This run uses the ASAP7 PDK with modified .lib files. The gates' delay, capacitance and power values were changed, so the results differ from those of the original ASAP7. The other PDK files (.lef, .gds, wire RC) are unchanged.

==> src/rtl/lsu_pkg.sv <==
// Shared types for the DMEM load/store unit: access sizes, FSM state codes and lane masks.
package lsu_pkg;

   typedef enum logic [1:0] {
      SZ_BYTE = 2'd0,
      SZ_HALF = 2'd1,
      SZ_WORD = 2'd2,
      SZ_RSVD = 2'd3
   } lsu_size_e;

   // State codes kept as plain constants so older tooling can match on raw values.
   typedef logic [2:0] lsu_state_e;
   localparam lsu_state_e ST_IDLE   = 3'd0;
   localparam lsu_state_e ST_LOAD   = 3'd1;
   localparam lsu_state_e ST_RMW_RD = 3'd2;
   localparam lsu_state_e ST_WRITE  = 3'd3;
   localparam lsu_state_e ST_RESP   = 3'd4;

   function automatic logic [3:0] lane_mask(input lsu_size_e size, input logic [1:0] lane);
      logic [3:0] mask;
      case (size)
         SZ_BYTE: mask = 4'b0001 << lane;
         SZ_HALF: mask = lane[1] ? 4'b1100 : 4'b0011;
         SZ_WORD: mask = 4'b1111;
         default: mask = 4'b0000;
      endcase
      return mask;
   endfunction

endpackage

==> src/rtl/lsu_lane_align.sv <==
// Byte-lane steering: extracts and extends load data, merges sub-word store data into an old word.
module lsu_lane_align
   import lsu_pkg::*;
(
   input  lsu_size_e   size,
   input  logic        is_unsigned,
   input  logic [1:0]  lane,
   input  logic [31:0] ld_word,
   input  logic [31:0] st_data,
   output logic [31:0] ld_ext,
   output logic [31:0] st_word
);

   logic [31:0] shifted;
   logic [31:0] replicated;
   logic [3:0]  mask;

   assign shifted = ld_word >> {lane, 3'b000};
   assign mask    = lane_mask(size, lane);

   always_comb begin
      ld_ext = ld_word;
      case (size)
         SZ_BYTE: ld_ext = {{24{~is_unsigned & shifted[7]}}, shifted[7:0]};
         SZ_HALF: ld_ext = {{16{~is_unsigned & shifted[15]}}, shifted[15:0]};
         default: ld_ext = ld_word;
      endcase
   end

   // Replicating the right-aligned data puts a copy in every lane, so the mask alone selects it.
   always_comb begin
      replicated = st_data;
      case (size)
         SZ_BYTE: replicated = {4{st_data[7:0]}};
         SZ_HALF: replicated = {2{st_data[15:0]}};
         default: replicated = st_data;
      endcase
   end

   always_comb begin
      st_word = ld_word;
      for (int k = 0; k < 4; k++) begin
         st_word[8*k +: 8] = mask[k] ? replicated[8*k +: 8] : ld_word[8*k +: 8];
      end
   end

endmodule

==> src/rtl/dmem_lsu.sv <==
// Load/store initiator for the word-organised DMEM; sub-word stores use read-modify-write.
module dmem_lsu
   import lsu_pkg::*;
#(
   parameter int          N         = 32,
   parameter int          ADDR_W    = 11,
   parameter logic [31:0] BASE_ADDR = 32'h0000_2000
) (
   input  logic              clk_i,
   input  logic              rst_ni,
   input  logic              req_valid_i,
   output logic              req_ready_o,
   input  logic              req_we_i,
   input  logic [1:0]        req_size_i,
   input  logic              req_unsigned_i,
   input  logic [31:0]       req_addr_i,
   input  logic [N-1:0]      req_wdata_i,
   output logic              resp_valid_o,
   output logic              resp_err_o,
   output logic [N-1:0]      resp_rdata_o,
   output logic [ADDR_W-1:0] mem_addr_o,
   output logic [N-1:0]      mem_st_data_o,
   output logic              mem_st_en_o,
   input  logic [N-1:0]      mem_ld_data_i
);

   lsu_state_e  state;
   lsu_size_e   size_in;
   lsu_size_e   size_q;
   logic        uns_q;
   logic [1:0]  lane_q;
   logic [31:0] wdata_q;
   logic [31:0] offset;
   logic        out_of_window;
   logic        misaligned;
   logic        req_err;
   logic [31:0] ld_ext;
   logic [31:0] st_word;

   assign size_in       = lsu_size_e'(req_size_i);
   assign offset        = req_addr_i - BASE_ADDR;
   // Addresses below the base wrap to huge offsets and are caught by the same window test.
   assign out_of_window = |offset[31:ADDR_W+2];
   assign misaligned    = ((size_in == SZ_HALF) && offset[0]) ||
                          ((size_in == SZ_WORD) && (offset[1:0] != 2'b00));
   assign req_err       = out_of_window || misaligned || (size_in == SZ_RSVD);
   assign req_ready_o   = (state == ST_IDLE);

   lsu_lane_align u_align (
      .size        (size_q),
      .is_unsigned (uns_q),
      .lane        (lane_q),
      .ld_word     (mem_ld_data_i),
      .st_data     (wdata_q),
      .ld_ext      (ld_ext),
      .st_word     (st_word)
   );

   // DMEM gates its register clocks with st_en, so every DMEM-facing output comes straight from a flop.
   always_ff @(posedge clk_i or negedge rst_ni) begin
      if (!rst_ni) begin
         state         <= ST_IDLE;
         size_q        <= SZ_BYTE;
         uns_q         <= 1'b0;
         lane_q        <= 2'b00;
         wdata_q       <= '0;
         resp_valid_o  <= 1'b0;
         resp_err_o    <= 1'b0;
         resp_rdata_o  <= '0;
         mem_addr_o    <= '0;
         mem_st_data_o <= '0;
         mem_st_en_o   <= 1'b0;
      end else begin
         case (state)
            ST_IDLE: begin
               if (req_valid_i) begin
                  size_q  <= size_in;
                  uns_q   <= req_unsigned_i;
                  lane_q  <= offset[1:0];
                  wdata_q <= req_wdata_i;
                  if (req_err) begin
                     resp_valid_o <= 1'b1;
                     resp_err_o   <= 1'b1;
                     resp_rdata_o <= '0;
                     state        <= ST_RESP;
                  end else begin
                     mem_addr_o <= offset[ADDR_W+1:2];
                     if (!req_we_i) begin
                        state <= ST_LOAD;
                     end else if (size_in == SZ_WORD) begin
                        mem_st_data_o <= req_wdata_i;
                        mem_st_en_o   <= 1'b1;
                        state         <= ST_WRITE;
                     end else begin
                        state <= ST_RMW_RD;
                     end
                  end
               end
            end
            ST_LOAD: begin
               resp_rdata_o <= ld_ext;
               resp_valid_o <= 1'b1;
               resp_err_o   <= 1'b0;
               state        <= ST_RESP;
            end
            ST_RMW_RD: begin
               mem_st_data_o <= st_word;
               mem_st_en_o   <= 1'b1;
               state         <= ST_WRITE;
            end
            ST_WRITE: begin
               mem_st_en_o  <= 1'b0;
               resp_valid_o <= 1'b1;
               resp_err_o   <= 1'b0;
               resp_rdata_o <= '0;
               state        <= ST_RESP;
            end
            ST_RESP: begin
               resp_valid_o <= 1'b0;
               resp_err_o   <= 1'b0;
               state        <= ST_IDLE;
            end
            default: begin
               resp_valid_o <= 1'b0;
               resp_err_o   <= 1'b0;
               mem_st_en_o  <= 1'b0;
               state        <= ST_IDLE;
            end
         endcase
      end
   end

endmodule
==> config.mk <==
export PLATFORM = asap7
export DESIGN_NAME = dmem_lsu
export DESIGN_NICKNAME = d
export VERILOG_FILES = /design/src/rtl/lsu_pkg.sv /design/src/rtl/lsu_lane_align.sv /design/src/rtl/dmem_lsu.sv
export SDC_FILE = /design/constraint.sdc
export NUM_CORES = 1
export LEC_CHECK = 0
export BUFFER_PORTS_ARGS = -buffer_cell BUFx4_ASAP7_75t_R
export CAP_MARGIN = 20
export CORE_MARGIN = 0.5
export CORE_UTILIZATION = 51
export CORNER = WC
export DETAILED_ROUTE_END_ITERATION = 8
export PLACE_DENSITY_LB_ADDON = 0.05
export SYNTH_ARGS = -nofsm -noshare
export SYNTH_HDL_FRONTEND = slang
export SYNTH_SLANG_ARGS = --single-unit
export WC_NLDM_LIB_FILES = /design/modified/asap7sc7p5t_AO_RVT_SS_nldm_211120.lib /design/modified/asap7sc7p5t_INVBUF_RVT_SS_nldm_220122.lib /design/modified/asap7sc7p5t_OA_RVT_SS_nldm_211120.lib /design/modified/asap7sc7p5t_SIMPLE_RVT_SS_nldm_211120.lib /design/modified/asap7sc7p5t_SEQ_RVT_SS_nldm_220123.lib
==> constraint.sdc <==
# times in ps, capacitances in fF
create_clock -name clk_i -period 415 [get_ports clk_i]
set_clock_uncertainty 5 [all_clocks]
set_input_delay 0 -clock clk_i [delete_from_list [all_inputs] [get_ports clk_i]]
set_output_delay 0 -clock clk_i [all_outputs]
set_load 5 [all_outputs]
==> asap7_excerpts/config.mk <==
# Some lines of asap7/config.mk
# A value set with ?= is a default, which the design's own settings replace.
export DONT_USE_CELLS          = *x1p*_ASAP7* *xp*_ASAP7*
export DONT_USE_CELLS          += SDF* ICG*
export MIN_ROUTING_LAYER       ?= M2
export MIN_CLK_ROUTING_LAYER   ?= M4
export MAX_ROUTING_LAYER       ?= M7
==> asap7_excerpts/tech.lef <==
# Some lines of asap7/lef/asap7_tech_1x_201209.lef
LAYER M1
  TYPE ROUTING ;
  DIRECTION VERTICAL ;
  PITCH 0.036 ;
  WIDTH 0.018 ;
END M1
LAYER M2
  TYPE ROUTING ;
  DIRECTION HORIZONTAL ;
  WIDTH 0.018 ;
  PITCH 0.045 0.036 ;
END M2
LAYER M3
  TYPE ROUTING ;
  DIRECTION VERTICAL ;
  PITCH 0.036 ;
  WIDTH 0.018 ;
END M3
LAYER M4
  TYPE ROUTING ;
  DIRECTION HORIZONTAL ;
  PITCH 0.048 ;
  WIDTH 0.024 ;
END M4
LAYER M5
  TYPE ROUTING ;
  DIRECTION VERTICAL ;
  PITCH 0.048 ;
  WIDTH 0.024 ;
END M5
LAYER M6
  TYPE ROUTING ;
  DIRECTION HORIZONTAL ;
  PITCH 0.064 ;
  WIDTH 0.032 ;
END M6
LAYER M7
  TYPE ROUTING ;
  DIRECTION VERTICAL ;
  PITCH 0.064 ;
  WIDTH 0.032 ;
  TYPE ROUTING ;
  DIRECTION VERTICAL ;
END M7
# Some lines of asap7/lef/asap7sc7p5t_28_R_1x_220121a.lef
SITE asap7sc7p5t
  CLASS CORE ;
  SIZE 0.054 BY 0.270 ;
END asap7sc7p5t
==> asap7_excerpts/setRC.tcl <==
# Some lines of asap7/setRC.tcl
# kohm/um and fF/um, for estimates until the routed wires are extracted.
set_layer_rc -layer M2 -resistance 4.62311E-02 -capacitance 1.84542E-01
set_layer_rc -layer M3 -resistance 3.63251E-02 -capacitance 1.53955E-01
set_layer_rc -layer M4 -resistance 2.03083E-02 -capacitance 1.89434E-01
set_layer_rc -layer M5 -resistance 1.93005E-02 -capacitance 1.71593E-01
set_layer_rc -layer M6 -resistance 1.18619E-02 -capacitance 1.76146E-01
set_layer_rc -layer M7 -resistance 1.25311E-02 -capacitance 1.47030E-01
set_wire_rc -signal -resistance 3.23151E-02 -capacitance 1.73323E-01
set_wire_rc -clock -resistance 5.13971E-02 -capacitance 1.44549E-01
==> asap7_excerpts/modified/cells.lib <==
/* modified .lib: these are not the original PDK's values */
/* An excerpt, not the whole library; the values are the modified ones that the flow read. It holds,
   for a selection of cell families, the type with the most instances after synthesis (run 1). It
   also covers part of the worst setup path after synthesis (run 1). Some of that path's arcs have
   their delay table, with only the index points near the path's slews and loads. Where several
   tables fit an arc's edges, the slowest sets its delay; tables that set no delay on this path are
   left out. Further tables are examples, with their first few index points only. All files have the
   units and conditions of the first. Everything else is left out. */
/* /design/modified/asap7sc7p5t_AO_RVT_SS_nldm_211120.lib (modified) */
library (asap7sc7p5t_AO_RVT_SS_nldm_211120) {
  delay_model : table_lookup;
  capacitive_load_unit (1,ff);
  leakage_power_unit : "1pW";
  time_unit : "1ps";
  voltage_unit : "1V";
  nom_voltage : 0.63;
  lu_table_template (delay_template_7x7_x1) {
    variable_1 : input_net_transition;
    variable_2 : total_output_net_capacitance;
  }
  power_lut_template (power_template_7x7_x1) {
    variable_1 : input_transition_time;
    variable_2 : total_output_net_capacitance;
  }
  cell (AO21x1_ASAP7_75t_R) {
    area : 0.08748;
    leakage_power () {
      value : 1148.81;
    }
    pin (Y) {
      direction : output;
      function : "(A1 * A2) + (B)";
      internal_power () {
        related_pin : "B";
        when : "(!A1 * !A2)";
        rise_power (power_template_7x7_x1) {
          index_1 ("5, 10, 20");
          index_2 ("0.72, 1.44, 2.88");
          values ( \
            "0.0751363, 0.0776012, 0.0794849", \
            "0.0729599, 0.0755201, 0.0775818", \
            "0.0689583, 0.0712235, 0.0737885" \
          );
        }
      }
    }
    pin (A1) {
      direction : input;
      capacitance : 0.45791;
    }
    pin (A2) {
      direction : input;
      capacitance : 0.470144;
    }
    pin (B) {
      direction : input;
      capacitance : 0.470935;
    }
  }
  cell (AO32x1_ASAP7_75t_R) {
    area : 0.11664;
    pin (Y) {
      direction : output;
      function : "(A1 * A2 * A3) + (B1 * B2)";
      timing () {
        related_pin : "A3";
        timing_sense : positive_unate;
        timing_type : combinational;
        when : "(A1 * A2 * B1 * !B2)";
        cell_fall (delay_template_7x7_x1) {
          index_1 ("10, 20, 40");
          index_2 ("0.72, 1.44");
          values ( \
            "39.5136, 44.0759", \
            "41.6925, 46.2431", \
            "46.0134, 50.5695" \
          );
        }
      }
    }
    pin (A1) {
      direction : input;
      capacitance : 0.41561;
    }
    pin (A2) {
      direction : input;
      capacitance : 0.34074;
    }
    pin (A3) {
      direction : input;
      capacitance : 0.383727;
    }
    pin (B1) {
      direction : input;
      capacitance : 0.369699;
    }
    pin (B2) {
      direction : input;
      capacitance : 0.332054;
    }
  }
}
/* /design/modified/asap7sc7p5t_INVBUF_RVT_SS_nldm_220122.lib (modified) */
library (asap7sc7p5t_INVBUF_RVT_SS_nldm_211120) {
  lu_table_template (delay_template_7x7_x1) {
    variable_1 : input_net_transition;
    variable_2 : total_output_net_capacitance;
  }
  power_lut_template (power_template_7x7_x1) {
    variable_1 : input_transition_time;
    variable_2 : total_output_net_capacitance;
  }
  cell (BUFx2_ASAP7_75t_R) {
    area : 0.0729;
    leakage_power () {
      value : 1263.55;
    }
    pin (Y) {
      direction : output;
      function : "A";
    }
    pin (A) {
      direction : input;
      capacitance : 0.48624;
    }
  }
  cell (BUFx6f_ASAP7_75t_R) {
    area : 0.1458;
    pin (Y) {
      direction : output;
      function : "A";
      timing () {
        related_pin : "A";
        timing_sense : positive_unate;
        timing_type : combinational;
        cell_fall (delay_template_7x7_x1) {
          index_1 ("10, 20, 40, 80");
          index_2 ("2.88, 5.76");
          values ( \
            "25.0718, 28.3567", \
            "28.5201, 31.8706", \
            "35.3319, 38.7052", \
            "45.3625, 48.9895" \
          );
        }
      }
    }
    pin (A) {
      direction : input;
      capacitance : 1.07447;
    }
  }
  cell (INVx1_ASAP7_75t_R) {
    area : 0.04374;
    leakage_power () {
      value : 544.512;
    }
    pin (Y) {
      direction : output;
      function : "!A";
      timing () {
        related_pin : "A";
        timing_sense : negative_unate;
        timing_type : combinational;
        cell_rise (delay_template_7x7_x1) {
          index_1 ("5, 10, 20");
          index_2 ("0.72, 1.44");
          values ( \
            "7.94882, 11.6986", \
            "9.3644, 13.1401", \
            "12.168, 16.023" \
          );
        }
      }
      internal_power () {
        related_pin : "A";
        rise_power (power_template_7x7_x1) {
          index_1 ("5, 10");
          index_2 ("0.72, 1.44");
          values ( \
            "0.0910845, 0.0924906", \
            "0.0884807, 0.0904849" \
          );
        }
      }
    }
    pin (A) {
      direction : input;
      capacitance : 0.578766;
    }
  }
}
/* /design/modified/asap7sc7p5t_OA_RVT_SS_nldm_211120.lib (modified) */
library (asap7sc7p5t_OA_RVT_SS_nldm_211120) {
  lu_table_template (delay_template_7x7_x1) {
    variable_1 : input_net_transition;
    variable_2 : total_output_net_capacitance;
  }
  cell (OA211x2_ASAP7_75t_R) {
    area : 0.11664;
    leakage_power () {
      value : 2693.66;
    }
    pin (Y) {
      direction : output;
      function : "(A1 * B * C) + (A2 * B * C)";
      timing () {
        related_pin : "A1";
        timing_sense : positive_unate;
        timing_type : combinational;
        cell_fall (delay_template_7x7_x1) {
          index_1 ("5, 10, 20");
          index_2 ("2.88, 5.76");
          values ( \
            "42.7782, 50.3467", \
            "43.734, 51.3034", \
            "45.4925, 53.01" \
          );
        }
      }
    }
    pin (A1) {
      direction : input;
      capacitance : 0.443468;
    }
    pin (A2) {
      direction : input;
      capacitance : 0.471775;
    }
    pin (B) {
      direction : input;
      capacitance : 0.357643;
    }
    pin (C) {
      direction : input;
      capacitance : 0.367653;
    }
  }
}
/* /design/modified/asap7sc7p5t_SIMPLE_RVT_SS_nldm_211120.lib (modified) */
library (asap7sc7p5t_SIMPLE_RVT_SS_nldm_211120) {
  lu_table_template (delay_template_7x7_x1) {
    variable_1 : input_net_transition;
    variable_2 : total_output_net_capacitance;
  }
  cell (AND3x1_ASAP7_75t_R) {
    area : 0.08748;
    leakage_power () {
      value : 1824.44;
    }
    pin (Y) {
      direction : output;
      function : "(A * B * C)";
      timing () {
        related_pin : "A";
        timing_sense : positive_unate;
        timing_type : combinational;
        cell_rise (delay_template_7x7_x1) {
          index_1 ("5, 10");
          index_2 ("0.72, 1.44");
          values ( \
            "27.1849, 32.1303", \
            "28.2111, 33.1272" \
          );
        }
      }
    }
    pin (A) {
      direction : input;
      capacitance : 0.614508;
    }
    pin (B) {
      direction : input;
      capacitance : 0.572469;
    }
    pin (C) {
      direction : input;
      capacitance : 0.571584;
    }
  }
  cell (NAND2x1_ASAP7_75t_R) {
    area : 0.08748;
    leakage_power () {
      value : 1060.7;
    }
    pin (Y) {
      direction : output;
      function : "(!A) + (!B)";
      timing () {
        related_pin : "A";
        timing_sense : negative_unate;
        timing_type : combinational;
        cell_rise (delay_template_7x7_x1) {
          index_1 ("5, 10");
          index_2 ("0.72, 1.44, 2.88");
          values ( \
            "13.8885, 18.2924, 26.9145", \
            "15.414, 19.8557, 28.5137" \
          );
        }
      }
    }
    pin (A) {
      direction : input;
      capacitance : 0.804662;
    }
    pin (B) {
      direction : input;
      capacitance : 0.804266;
    }
  }
  cell (NOR2x1_ASAP7_75t_R) {
    area : 0.08748;
    leakage_power () {
      value : 811.518;
    }
    pin (Y) {
      direction : output;
      function : "(!A * !B)";
      timing () {
        related_pin : "A";
        timing_sense : negative_unate;
        timing_type : combinational;
        cell_rise (delay_template_7x7_x1) {
          index_1 ("5, 10, 20");
          index_2 ("0.72, 1.44");
          values ( \
            "10.4585, 13.9461", \
            "11.6826, 15.196", \
            "13.8017, 17.3413" \
          );
        }
      }
    }
    pin (A) {
      direction : input;
      capacitance : 1.06243;
    }
    pin (B) {
      direction : input;
      capacitance : 1.07989;
    }
  }
  cell (OR2x2_ASAP7_75t_R) {
    area : 0.08748;
    leakage_power () {
      value : 1987.35;
    }
    pin (Y) {
      direction : output;
      function : "(A) + (B)";
    }
    pin (A) {
      direction : input;
      capacitance : 0.354776;
    }
    pin (B) {
      direction : input;
      capacitance : 0.365116;
    }
  }
  cell (OR3x1_ASAP7_75t_R) {
    area : 0.08748;
    pin (Y) {
      direction : output;
      function : "(A) + (B) + (C)";
      timing () {
        related_pin : "C";
        timing_sense : positive_unate;
        timing_type : combinational;
        cell_fall (delay_template_7x7_x1) {
          index_1 ("5, 10, 20");
          index_2 ("1.44, 2.88, 5.76");
          values ( \
            "48.1712, 57.1128, 72.4463", \
            "49.3146, 58.2726, 73.6063", \
            "51.2927, 60.2308, 75.5568" \
          );
        }
      }
    }
    pin (A) {
      direction : input;
      capacitance : 0.411884;
    }
    pin (B) {
      direction : input;
      capacitance : 0.383177;
    }
    pin (C) {
      direction : input;
      capacitance : 0.383568;
    }
  }
  cell (OR4x1_ASAP7_75t_R) {
    area : 0.10206;
    pin (Y) {
      direction : output;
      function : "(A) + (B) + (C) + (D)";
      timing () {
        related_pin : "D";
        timing_sense : positive_unate;
        timing_type : combinational;
        cell_fall (delay_template_7x7_x1) {
          index_1 ("20, 40, 80");
          index_2 ("0.72, 1.44");
          values ( \
            "59.1079, 65.3627", \
            "62.2629, 68.5249", \
            "67.6902, 74.032" \
          );
        }
      }
    }
    pin (A) {
      direction : input;
      capacitance : 0.415491;
    }
    pin (B) {
      direction : input;
      capacitance : 0.38241;
    }
    pin (C) {
      direction : input;
      capacitance : 0.37939;
    }
    pin (D) {
      direction : input;
      capacitance : 0.39371;
    }
  }
  cell (TIEHIx1_ASAP7_75t_R) {
    area : 0.04374;
    leakage_power () {
      value : 0.733538;
    }
    pin (H) {
      direction : output;
      function : "1";
    }
  }
  cell (XNOR2x2_ASAP7_75t_R) {
    area : 0.16038;
    leakage_power () {
      value : 3443.96;
    }
    pin (Y) {
      direction : output;
      function : "(A * B) + (!A * !B)";
      timing () {
        related_pin : "A";
        timing_sense : positive_unate;
        timing_type : combinational;
        when : "B";
        cell_rise (delay_template_7x7_x1) {
          index_1 ("5, 10, 20");
          index_2 ("1.44, 2.88");
          values ( \
            "20.3023, 24.0491", \
            "21.1449, 24.893", \
            "22.8055, 26.5468" \
          );
        }
      }
    }
    pin (A) {
      direction : input;
      capacitance : 0.712731;
    }
    pin (B) {
      direction : input;
      capacitance : 0.678445;
    }
  }
}
/* /design/modified/asap7sc7p5t_SEQ_RVT_SS_nldm_220123.lib (modified) */
library (asap7sc7p5t_SEQ_RVT_SS_nldm_220123) {
  lu_table_template (delay_template_7x7) {
    variable_1 : input_net_transition;
    variable_2 : total_output_net_capacitance;
  }
  power_lut_template (passive_power_template_7x1) {
    variable_1 : input_transition_time;
  }
  cell (DFFASRHQNx1_ASAP7_75t_R) {
    area : 0.37908;
    leakage_power () {
      value : 3884.26;
    }
    pin (QN) {
      direction : output;
      function : "IQN";
      timing () {
        related_pin : "CLK";
        timing_sense : non_unate;
        timing_type : rising_edge;
        cell_rise (delay_template_7x7) {
          index_1 ("5, 10");
          index_2 ("0.72, 1.44");
          values ( \
            "49.7713, 55.1377", \
            "50.987, 56.3631" \
          );
        }
      }
    }
    pin (CLK) {
      direction : input;
      capacitance : 0.438322;
      internal_power () {
        when : "(!D * !RESETN * !SETN * !QN)";
        rise_power (passive_power_template_7x1) {
          index_1 ("5, 10, 20");
          values ( \
            "0.176182, 0.174878, 0.172811" \
          );
        }
      }
    }
    pin (D) {
      direction : input;
      capacitance : 0.533089;
    }
    pin (RESETN) {
      direction : input;
      capacitance : 0.711065;
    }
    pin (SETN) {
      direction : input;
      capacitance : 1.03667;
    }
    ff (IQN,IQNN) {
      clear : "!SETN";
      clocked_on : "CLK";
      next_state : "!D";
      preset : "!RESETN";
    }
  }
}
(results with the modified .lib)
======== After elaboration in Yosys (flattened, before gate mapping) ========
Cells that the tools add are included.
cells by class
  equality and inequality tests ........... 14
  magnitude comparators ................... 0
  div/mod/pow operators ................... 0
  bitwise gates (word level) .............. 6
  multiplexer cells ....................... 30
  shift operators ......................... 2
  reduce and logical (&&, ||, !) cells .... 19
  $add $sub $neg .......................... 1
  multipliers ............................. 0
operator list
  cell                                                    count
  2-to-1 mux 32 bit                                       6
  case mux 32 bit (2 select lines)                        3
  case mux 32 bit (3 select lines)                        1
  2-to-1 mux 8 bit                                        4
  >> shifter 32 x 5 -> 16 bit                             1
  subtractor 32 x 14 -> 32 bit (second input constant)    1
  OR reduction 19 bit                                     1
  case mux 4 bit (3 select lines)                         1
  AND reduction 5 bit                                     2
  case mux 3 bit (3 select lines)                         1
  AND reduction 3 bit                                     3
  2-to-1 mux 1 bit                                        7
  equality test 2 bit (second input constant)             3
  equality test 3 x 2 -> 1 bit (second input constant)    2
  2-to-1 mux 3 bit                                        2
  inequality test 2 x 1 -> 1 bit (second input constant)  3
  case mux 1 bit (3 select lines)                         2
  equality test 2 x 1 -> 1 bit (second input constant)    2
  2-to-1 mux 4 bit                                        1
  inequality test 2 bit (second input constant)           2
  NOT 1 bit                                               4
  nonzero test 2 bit                                      2
  OR reduction 2 bit                                      2
  left shift 1 x 2 -> 4 bit (first input constant)        1
  11 further kinds                                        15
storage, ports and cells
  output and inout port bits .............. 79
  input bits .............................. 103
  register bits ........................... 118
  memories kept ........................... 0
  bits in latches ......................... 0
  bits in read-only memories .............. 0
  word-level logic and storage cells ...... 83
  RAM bits ................................ 0

======== Depth between registers and ports, before layout ========
Gate-level depths: netlist (run 1).
  word-level depth ........................ 9
  gate-level depth with buffers ........... 9
  gate-level depth less buffers ........... 6

======== Cells and area by module ========
From an unflattened synthesis (run 1), not the netlist that was laid out.
unflattened totals
  cell total of the unflattened synthesis .. 993
  area total of the unflattened synthesis .. 121.903 µm²
by module, submodules not included
  module          cells each  instances  seq. area each (µm²)  area an instance (µm²)
  dmem_lsu        731         1          44.731                96.753
  lsu_lane_align  262         1          0.000                 25.150

======== Worst setup path before layout (run 1) ========
Ideal clock, no wire load.
  kind .................................... input to register
  from .................................... input req_addr_i[17]
  to ...................................... register resp_rdata_o[13]
  slack ................................... -0.8 ps
  arrival time ............................ 403.6 ps
  path buffers ............................ 3
  library setup time ...................... 7.2 ps
  data required time ...................... 402.8 ps
  stages .................................. 9
  cells stage by stage .................... OR3x1 > OR5x1 > OA211x2 > OA211x2 > OR4x1 > BUFx6f > BUFx6f > AO32x1 > BUFx3
between the ends
  cells in the longest elaborated chain, start to end .. 6
ends and longest elaborated chain
  item                                             RTL line         source
  start: declaration                               dmem_lsu.sv:16   input logic [31:0] req_addr_i,
  subtractor 32 x 14 -> 32 bit                     dmem_lsu.sv:41   assign offset = req_addr_i - BASE_ADDR;
  OR reduction 19 bit                              dmem_lsu.sv:43   assign out_of_window = |offset[31:ADDR_W+2];
  logical OR 1 bit (2 in a row)                    dmem_lsu.sv:46   assign req_err = out_of_window || misaligned || (size_in == SZ_RSVD);
  inequality test 2 x 1 -> 1 bit (no source line)  n/a
  AND reduction 3 bit (no source line)             n/a
  end signal: assignment                           dmem_lsu.sv:101  resp_rdata_o <= ld_ext;
  end: declaration                                 dmem_lsu.sv:20   output logic [N-1:0] resp_rdata_o,
No other way between the ends.
A chain may end at the register's enable or synchronous reset.

======== Worst setup path after layout (run 1) ========
  from .................................... register size_q[1]
  to ...................................... register mem_st_data_o[13]
between the ends
  cells in the longest elaborated chain, start to end .. 4
  elaborated cells on any way between the ends .. 7
  classes of those cells .................. eq/ne: 2; mux: 4; reduce/logical: 1
ends and longest elaborated chain
  item                                                                                 RTL line                             source
  start: declaration                                                                   dmem_lsu.sv:29                       lsu_size_e size_q;
  start signal: assignment                                                             dmem_lsu.sv:77                       size_q <= size_in;
  equality test 2 bit, or another cell as far along                                    lsu_pkg.sv:21                        case (size)
  case mux 4 bit (3 select lines) or case mux 32 bit (2 select lines) (tied branches)  lsu_pkg.sv:21, lsu_lane_align.sv:33
  2-to-1 mux 8 bit (*)                                                                 lsu_lane_align.sv:43                 st_word[8*k +: 8] = mask[k] ? replicated[8*k +: 8] : ld_word[8*k +: 8];
  case mux 32 bit (2 select lines) (*)                                                 dmem_lsu.sv:74                       case (state)
  end signal: assignment                                                               dmem_lsu.sv:91                       mem_st_data_o <= req_wdata_i;
  end signal: assignment                                                               dmem_lsu.sv:107                      mem_st_data_o <= st_word;
  end: declaration                                                                     dmem_lsu.sv:22                       output logic [N-1:0] mem_st_data_o,
Mark *: on every way between the ends. The rest lies on a longest branch, timed or not.

======== Use of the excerpt's cells after synthesis (run 1) ========
cells by type
  cell type         count  area of all instances (µm²)
  INVx1             126    5.511
  DFFASRHQNx1       118    44.731
  AO21x1            107    9.360
  BUFx2             68     4.957
  NOR2x1            52     4.549
  AND3x1            43     3.762
  AO32x1            40     4.666
  OA211x2           36     4.199
  OR2x2             24     2.100
  NAND2x1           9      0.787
  OR4x1             5      0.510
  OR3x1             5      0.437
  BUFx6f            4      0.583
  XNOR2x2           1      0.160
  TIEHIx1           1      0.044
  other types (14)  191    23.051
  total             830    109.408

======== Slew, load and delay along the worst setup path after synthesis (run 1) ========
Ideal clock, no wire load.
launch
  kind .................................... input to register
  arrival at the input port ............... 0.0 ps
arcs
  cell type  pins   edges       input transition (ps)  output load (fF)  arc delay (ps)
  OR3x1      C->Y   fall->fall  0.0                    2.31              52.4
  OR5x1      E->Y   fall->fall  34.1                   0.47              72.7
  OA211x2    A2->Y  fall->fall  23.1                   0.89              39.8
  OA211x2    A1->Y  fall->fall  16.9                   3.36              46.2
  OR4x1      D->Y   fall->fall  26.7                   1.07              63.2
  BUFx6f     A->Y   fall->fall  26.1                   5.12              33.2
  BUFx6f     A->Y   fall->fall  16.0                   5.59              30.3
  AO32x1     A3->Y  fall->fall  16.6                   0.56              40.0
  BUFx3      A->Y   fall->fall  14.7                   0.53              25.8
at the end point
  arrival time ............................ 403.6 ps
  data required time ...................... 402.8 ps
  slack ................................... -0.8 ps

(results with the modified .lib)
==> flow_metrics.env, run 1 <==
export IMPL_ys_top_cells_by_area="DFFASRHQNx1, AO21x1, INVx1"
export IMPL_endpoint_kind="register"
export IMPL_first_iter_violations=378
export IMPL_max_stage_delay_ps=104
export IMPL_cts_sinks=118
export IMPL_powerDensity_nw_per_um2=3580
export IMPL_grt_pass1_vias=9423
export IMPL_wirelength_mm=3.15
export IMPL_die_h_microns=15.6
export IMPL_yosys_most_used_dff="DFFASRHQNx1"
export IMPL_drt_wirelength_per_cell_microns=2.10
export IMPL_h_tree_depth=4
export IMPL_remaining_drc_errors=0
export IMPL_finalCritPeriodShare_pct=98.0
export IMPL_cpLargestDelayFamily="simple AND/OR/NAND/NOR gates"
export IMPL_ir_drop_v=0.00192
export IMPL_cp_start_kind="register"
export IMPL_dp_cells=1169
export IMPL_ys_seq_elements=118
export IMPL_cp_max_fo=21
export IMPL_critical_path_buf_inv_count=1
export IMPL_crit_slowest_cell="DFFASRHQNx1"
export IMPL_track_usage_pct=15.1
export IMPL_nets=1481
export IMPL_synthMostInstantiatedCell="INVx1"
export IMPL_outcome="finished clean"
export IMPL_final_cells=1499
export IMPL_hold_class="in2reg"
export IMPL_ant_nets=0
export IMPL_die_w_microns=15.6
export IMPL_clk_pin_slew_ps=22
export IMPL_cts_tree="built"
export IMPL_place_congestion=0.573
export IMPL_fin_crit_ps=407
export IMPL_drive_gt1_share_pct=46.4
export IMPL_r2r_start="size_q[1]$_DFFE_PN0P_"
export IMPL_ys_types=29
export IMPL_finalSetupViolations=0
export IMPL_finalHoldViolCount=0
export IMPL_core_area_sq_um=213
export IMPL_crit_required_ps=505
export IMPL_dpl_hpwl_mm=2.07
export IMPL_r2r_cells=6
export IMPL_num_io_pins=182
export IMPL_start_util_pct=51.5
export IMPL_whs_path_depth=5
export IMPL_slew_headroom_pct=45.9
export IMPL_clock_latency_ps=120
export IMPL_grt_max_degree=38
export IMPL_grt_ovfl_total=0
export IMPL_fillerInstances=1066
export IMPL_fin_ws_ps=8.19
export IMPL_worstPathArrival_ps=497
export IMPL_multi_input_area_sq_um=51.2
export IMPL_utilization_pct=74.5
export IMPL_vias_per_cell=7.14
export IMPL_vias=10709
export IMPL_dpl_worst_slack_ps=3.76
export IMPL_slew_violations=0
export IMPL_drt_pass1_iter_count=4
export IMPL_p_leak_nw=1500
export IMPL_port_buffers=181
export IMPL_die_area_sq_um=245
export IMPL_r2r_end="mem_st_data_o[13]$_DFFE_PN0P_"
export IMPL_grt_pass1_wl_mm=4.70
export IMPL_ys_warn_count=1
export IMPL_finalSetupTns_ps=0
export IMPL_rrSetupSlack_ps=8
export IMPL_fp_row_count=54
export IMPL_synth_top_cell_area_share_pct=40.9
export IMPL_async_flop_share_pct=100
export IMPL_seq_area_sq_um=44.7
export IMPL_cts_made_buffers=17
export IMPL_min_to="resp_rdata_o[2]$_DFFE_PN0P_"
export IMPL_cp_startpoint="size_q[1]$_DFFE_PN0P_"
export IMPL_path_cells="OR2x2, NAND2x1, OA211x2, AO21x1, BUFx2, OAI21x1"
export IMPL_clock_fmax_mhz=2460
export IMPL_cts_root_buf="BUFx4"
export IMPL_netlist_area_sq_um=109
export IMPL_min_delay_start="mem_ld_data_i[2]"
export IMPL_syn_avg_cell_area_sq_um=0.132
export IMPL_n_antenna_cell=0
export IMPL_worstMarginPinSlew_ps=173
export IMPL_synth_common_cells="INVx1, DFFASRHQNx1, AO21x1, BUFx2, NOR2x1"
export IMPL_postSynthCellCount=830
export IMPL_clockBufferDepth=2
export IMPL_syn2layout_area_growth_pct=44.7
export IMPL_setup_worst_path_class="reg2reg"
export IMPL_seq_area_frac_synth_pct=40.9
export IMPL_maxCapViolations=0
export IMPL_yosysTopAreaCell="DFFASRHQNx1"
==> worst min-delay path, stage by stage <==
cell    delay [ps]
BUFx2           23
BUFx4           37
BUFx2           31
AO22x1          29
AO32x1          25
==> layout by cell type, fill, tap and decap left out, types with 23 or more instances in the layout <==
master	instances
BUFx2	297
BUFx4	181
INVx1	126
DFFASRHQNx1	118
TIEHIx1	118
AO21x1	107
NOR2x1	52
AND3x1	43
AO22x1	41
AO32x1	40
OA211x2	36
AO221x1	33
OR2x2	24
OAI21x1	23
==> cells by family after synthesis <==
group	synth area share (%)
AO/OA/AOI/OAI	32.9
XOR/XNOR	0.293
buffers and inverters	12.3
flip-flops	40.9
other	0.0400
AND/OR/NAND/NOR	13.6
==> how the worst max path moves through the flow <==
stage                               endpoint  slack, ps  cells past startpoint
5_1_grt        mem_st_data_o[13]$_DFFE_PN0P_         -4                      8
4_1_cts         mem_st_data_o[7]$_DFFE_PN0P_         18                      7
2_1_floorplan   resp_rdata_o[13]$_DFFE_PN0P_          2                      9
3_5_place_dp       mem_addr_o[2]$_DFFE_PN0P_          4                      8
3_3_place_gp     resp_rdata_o[4]$_DFFE_PN0P_          5                      8
6_report       mem_st_data_o[13]$_DFFE_PN0P_          8                      6
==> routing by layer <==
layer	part of all wire, %	wire (microns)	vias to the layer above	global-route usage (%)
M1	-	-	3905	-
M2	32	991	5709	34.0
M3	53	1680	945	32.5
M4	13	394	150	4.04
M5	2.6	83	0	2.71
M6	0	0	0	0
M7	0	0	-	0
==> registers in the layout, indices dropped and copies added, names as in the netlist <==
signal / flops
resp_err_o: 1
wdata_q: 32
uns_q: 1
state: 3
mem_addr_o: 11
resp_rdata_o: 32
mem_st_data_o: 32
lane_q: 2
mem_st_en_o: 1
size_q: 2
resp_valid_o: 1
==> cell type report <==
class	instances	area share, %
Sequential cell	118	28.3
Multi-Input combinational cell	486	32.4
Tie cell	118	3.26
Timing Repair Buffer	511	27.6
Clock buffer	17	2.13
Clock inverter	15	0.939
Tap cell	108	1.99
Inverter	126	3.48
==> repair_timing <==
item / 4_1_cts / 5_1_grt
hold buffers: 241 / 57
hold endpoints to repair: 167 / 64
setup buffers: 0 / 0
==> report_power, final <==
part	switching (W)	leakage (nW)	internal [W]	total (W)
Sequential	0.0000148	247	0.000159	0.000174
Combinational	0.000100	1190	0.0000817	0.000183
Clock	0.000123	62.2	0.0000860	0.000209
Total	0.000239	1500	0.000327	0.000567
==> per-stage QoR <==
stage / instance area, sq um / hold WS (ps) / total power, W
CTS: 154 / -49.2 / 0.000558
global route: 158 / 0.260 / 0.000587
global placement: 132 / 45.2 / 0.000329
finish: 158 / 6.29 / 0.000567
detailed placement: 132 / 44.9 / 0.000329
floorplan: 115 / -23.6 / 0.000288
Power figures use the tool's default switching activity.
==> run 2, diff against run 1 <==
Settings changed: CORE_UTILIZATION 51 to 44.
(results with the modified .lib)
==> run 2 against run 1 <==
  * Sequential power about the same
  * Cell area is 0.84% higher
  * Core utilization is 9.6 points lower
  * Maximum frequency is 1.5% higher
  * First-iteration DRC count decreased by 4.0%
  * Cell count is 0.60% higher
  * Non-clock buffer count up 1
  * Via count fell by 2.5%
  * Hold slack worse by 2.4 ps
  * Combinational power rose by 2%
  * Power up 2.9%
==> flow_metrics.env, run 2 (same netlist as run 1, synthesis figures left out) <==
export IMPL_outcome="finished clean"
export IMPL_port_buffers=181
export IMPL_wirelength_mm=3.17
export IMPL_fin_crit_ps=401
export IMPL_grt_ovfl_total=0
export IMPL_core_area_sq_um=246
export IMPL_cp_start_kind="register"
export IMPL_cp_max_fo=17
export IMPL_worst_hold_slack_ps=3.92
export IMPL_remaining_drc_errors=0
export IMPL_mostFrequentLayoutCells="BUFx2, BUFx4, INVx1"
export IMPL_nets=1482
export IMPL_max_stage_delay_ps=80
export IMPL_vias=10441
export IMPL_cts_root_buf="BUFx4"
export IMPL_final_cells=1508
export IMPL_num_io_pins=182
export IMPL_track_usage_pct=13.4
export IMPL_cts_sinks=118
export IMPL_critical_path_buf_inv_count=2
export IMPL_die_h_microns=16.8
export IMPL_dr_wl_m4_microns=313
export IMPL_dpl_hpwl_mm=2.16
export IMPL_cts_tree="built"
export IMPL_die_area_sq_um=281
export IMPL_path_cells="BUFx3, AND2x2, AO22x1, AO32x1, AO22x1, BUFx2, AO32x1"
export IMPL_start_util_pct=44.5
export IMPL_place_area_sq_um=132
export IMPL_worstPathArrival_ps=515
export IMPL_ir_drop_v=0.00221
export IMPL_place_congestion=0.592
export IMPL_wl_m2_mm=1.13
export IMPL_crit_slowest_cell="DFFASRHQNx1"
export IMPL_cts_made_buffers=17
export IMPL_fillerInstances=1397
export IMPL_clock_fmax_mhz=2500
export IMPL_clk_pin_slew_ps=25
export IMPL_fp_row_count=58
export IMPL_dr_wl_m3_mm=1.66
export IMPL_clock_latency_ps=122
export IMPL_n_antenna_cell=0
export IMPL_clockBufferDepth=2
export IMPL_drive_gt1_share_pct=46.6
export IMPL_endpoint_kind="register"
export IMPL_grt_setup_unrepaired="yes"
export IMPL_syn2layout_area_growth_pct=45.9
export IMPL_utilization_pct=64.9
export IMPL_dp_cells=1178
export IMPL_first_iter_violations=363
export IMPL_worstMarginPinSlew_ps=221
export IMPL_power_w=0.000584
export IMPL_drt_pass1_iter_count=6
export IMPL_vias_per_cell=6.92
export IMPL_finalCritPeriodShare_pct=96.6
export IMPL_slew_violations=0
export IMPL_grt_pass1_wl_mm=4.78
export IMPL_crit_required_ps=529
export IMPL_final_common_cell="BUFx2"
export IMPL_grt_pass1_vias=9237
export IMPL_slew_headroom_pct=31.0
export IMPL_powerDensity_nw_per_um2=3660
export IMPL_cpLargestDelayFamily="compound AO/OA/AOI/OAI gates"
export IMPL_reg_top3="mem_st_data_o (32), resp_rdata_o (32), wdata_q (32)"
export IMPL_h_tree_depth=4
export IMPL_finalSetupViolations=0
export IMPL_drt_wirelength_per_cell_microns=2.10
export IMPL_ant_nets=0
export IMPL_grt_max_degree=50
export IMPL_finish_instance_area_sq_um=160
export IMPL_hold_class="in2reg"
export IMPL_finalHoldViolCount=0
export IMPL_p_leak_nw=1510
export IMPL_setup_worst_path_class="reg2reg"
export IMPL_die_w_microns=16.8
export IMPL_maxCapViolations=0
-- run 2: cell count changes in the layout (fill, tap and decap cells not counted), moves of 2 or more --
cell,previous run,this run
INVx3,5,2
INVx4,3,1
BUFx6f,10,12
CKINVDCx5p33,1,3
-- run 2: final timing paths --
kind | start | depth (start not counted) | slack [ps] | endpoint
max in group asynchronous | rst_ni | 6 | 216 | resp_rdata_o[0]$_DFFE_PN0P_
min in group asynchronous | rst_ni | 6 | 17 | mem_addr_o[9]$_DFFE_PN0P_
min | mem_ld_data_i[18] | 5 | 4 | mem_st_data_o[18]$_DFFE_PN0P_
max reg2reg | lane_q[0]$_DFFE_PN0P_ | 7 | 14 | resp_rdata_o[24]$_DFFE_PN0P_
max | lane_q[0]$_DFFE_PN0P_ | 7 | 14 | resp_rdata_o[24]$_DFFE_PN0P_
min reg2reg | resp_err_o$_DFFE_PN0P_ | 1 | 52 | resp_err_o$_DFFE_PN0P_
-- run 2: what timing repair did --
| action | in CTS | in global routing |
|---|---|---|
| setup buffers | 0 | 1 |
| resized for setup | 0 | 4 |
| hold buffers | 244 | 53 |
| endpoints found under the hold margin | 235 | 52 |
| endpoints found under the setup margin | 0 | 15 |
-- run 2: through the flow --
| stage | setup WS (ps) | TNS (ps) |
|---|---|---|
| CTS | 8.95 | 0 |
| floorplan | 2.40 | 0 |
| global placement | 3.87 | 0 |
| global route | -0.135 | -0.135 |
| detailed placement | 3.22 | 0 |
| finish | 14.2 | 0 |
-- run 2: layout make-up --
class | count | area [sq um] | area share (%)
multi-input cells | 486 | 51.4 | 32.2
flip-flops and latches | 118 | 44.7 | 28.0
repair buffers | 512 | 43.8 | 27.4
inverters | 126 | 5.53 | 3.46
tie cells | 118 | 5.16 | 3.23
well taps | 116 | 3.38 | 2.12
clock buffers | 17 | 3.37 | 2.11
clock inverters | 15 | 2.30 | 1.44
-- run 2: worst min-delay path, delay by kind of cell --
kind	cells	cell delay [ps]
buffers and inverters	2	64
AO/OA/AOI/OAI	2	59
AND/OR/NAND/NOR	1	22
-- run 2: routing by layer --
| metal | GRT usage [%] | part of all wire, % | vias to the layer above |
|---|---|---|---|
| M1 | - | - | 3907 |
| M2 | 31.4 | 36 | 5659 |
| M3 | 28.3 | 52 | 753 |
| M4 | 3.47 | 9.9 | 122 |
| M5 | 2.30 | 2.4 | 0 |
| M6 | 0 | 0 | 0 |
| M7 | 0 | 0 | - |
-- run 2: where the power goes --
| group | leakage [nW] | total (W) | internal [W] | switching, W |
|---|---|---|---|---|
| Combinational | 1200 | 0.000187 | 0.0000833 | 0.000103 |
| Clock | 65.3 | 0.000223 | 0.0000892 | 0.000134 |
| Sequential | 247 | 0.000173 | 0.000159 | 0.0000138 |
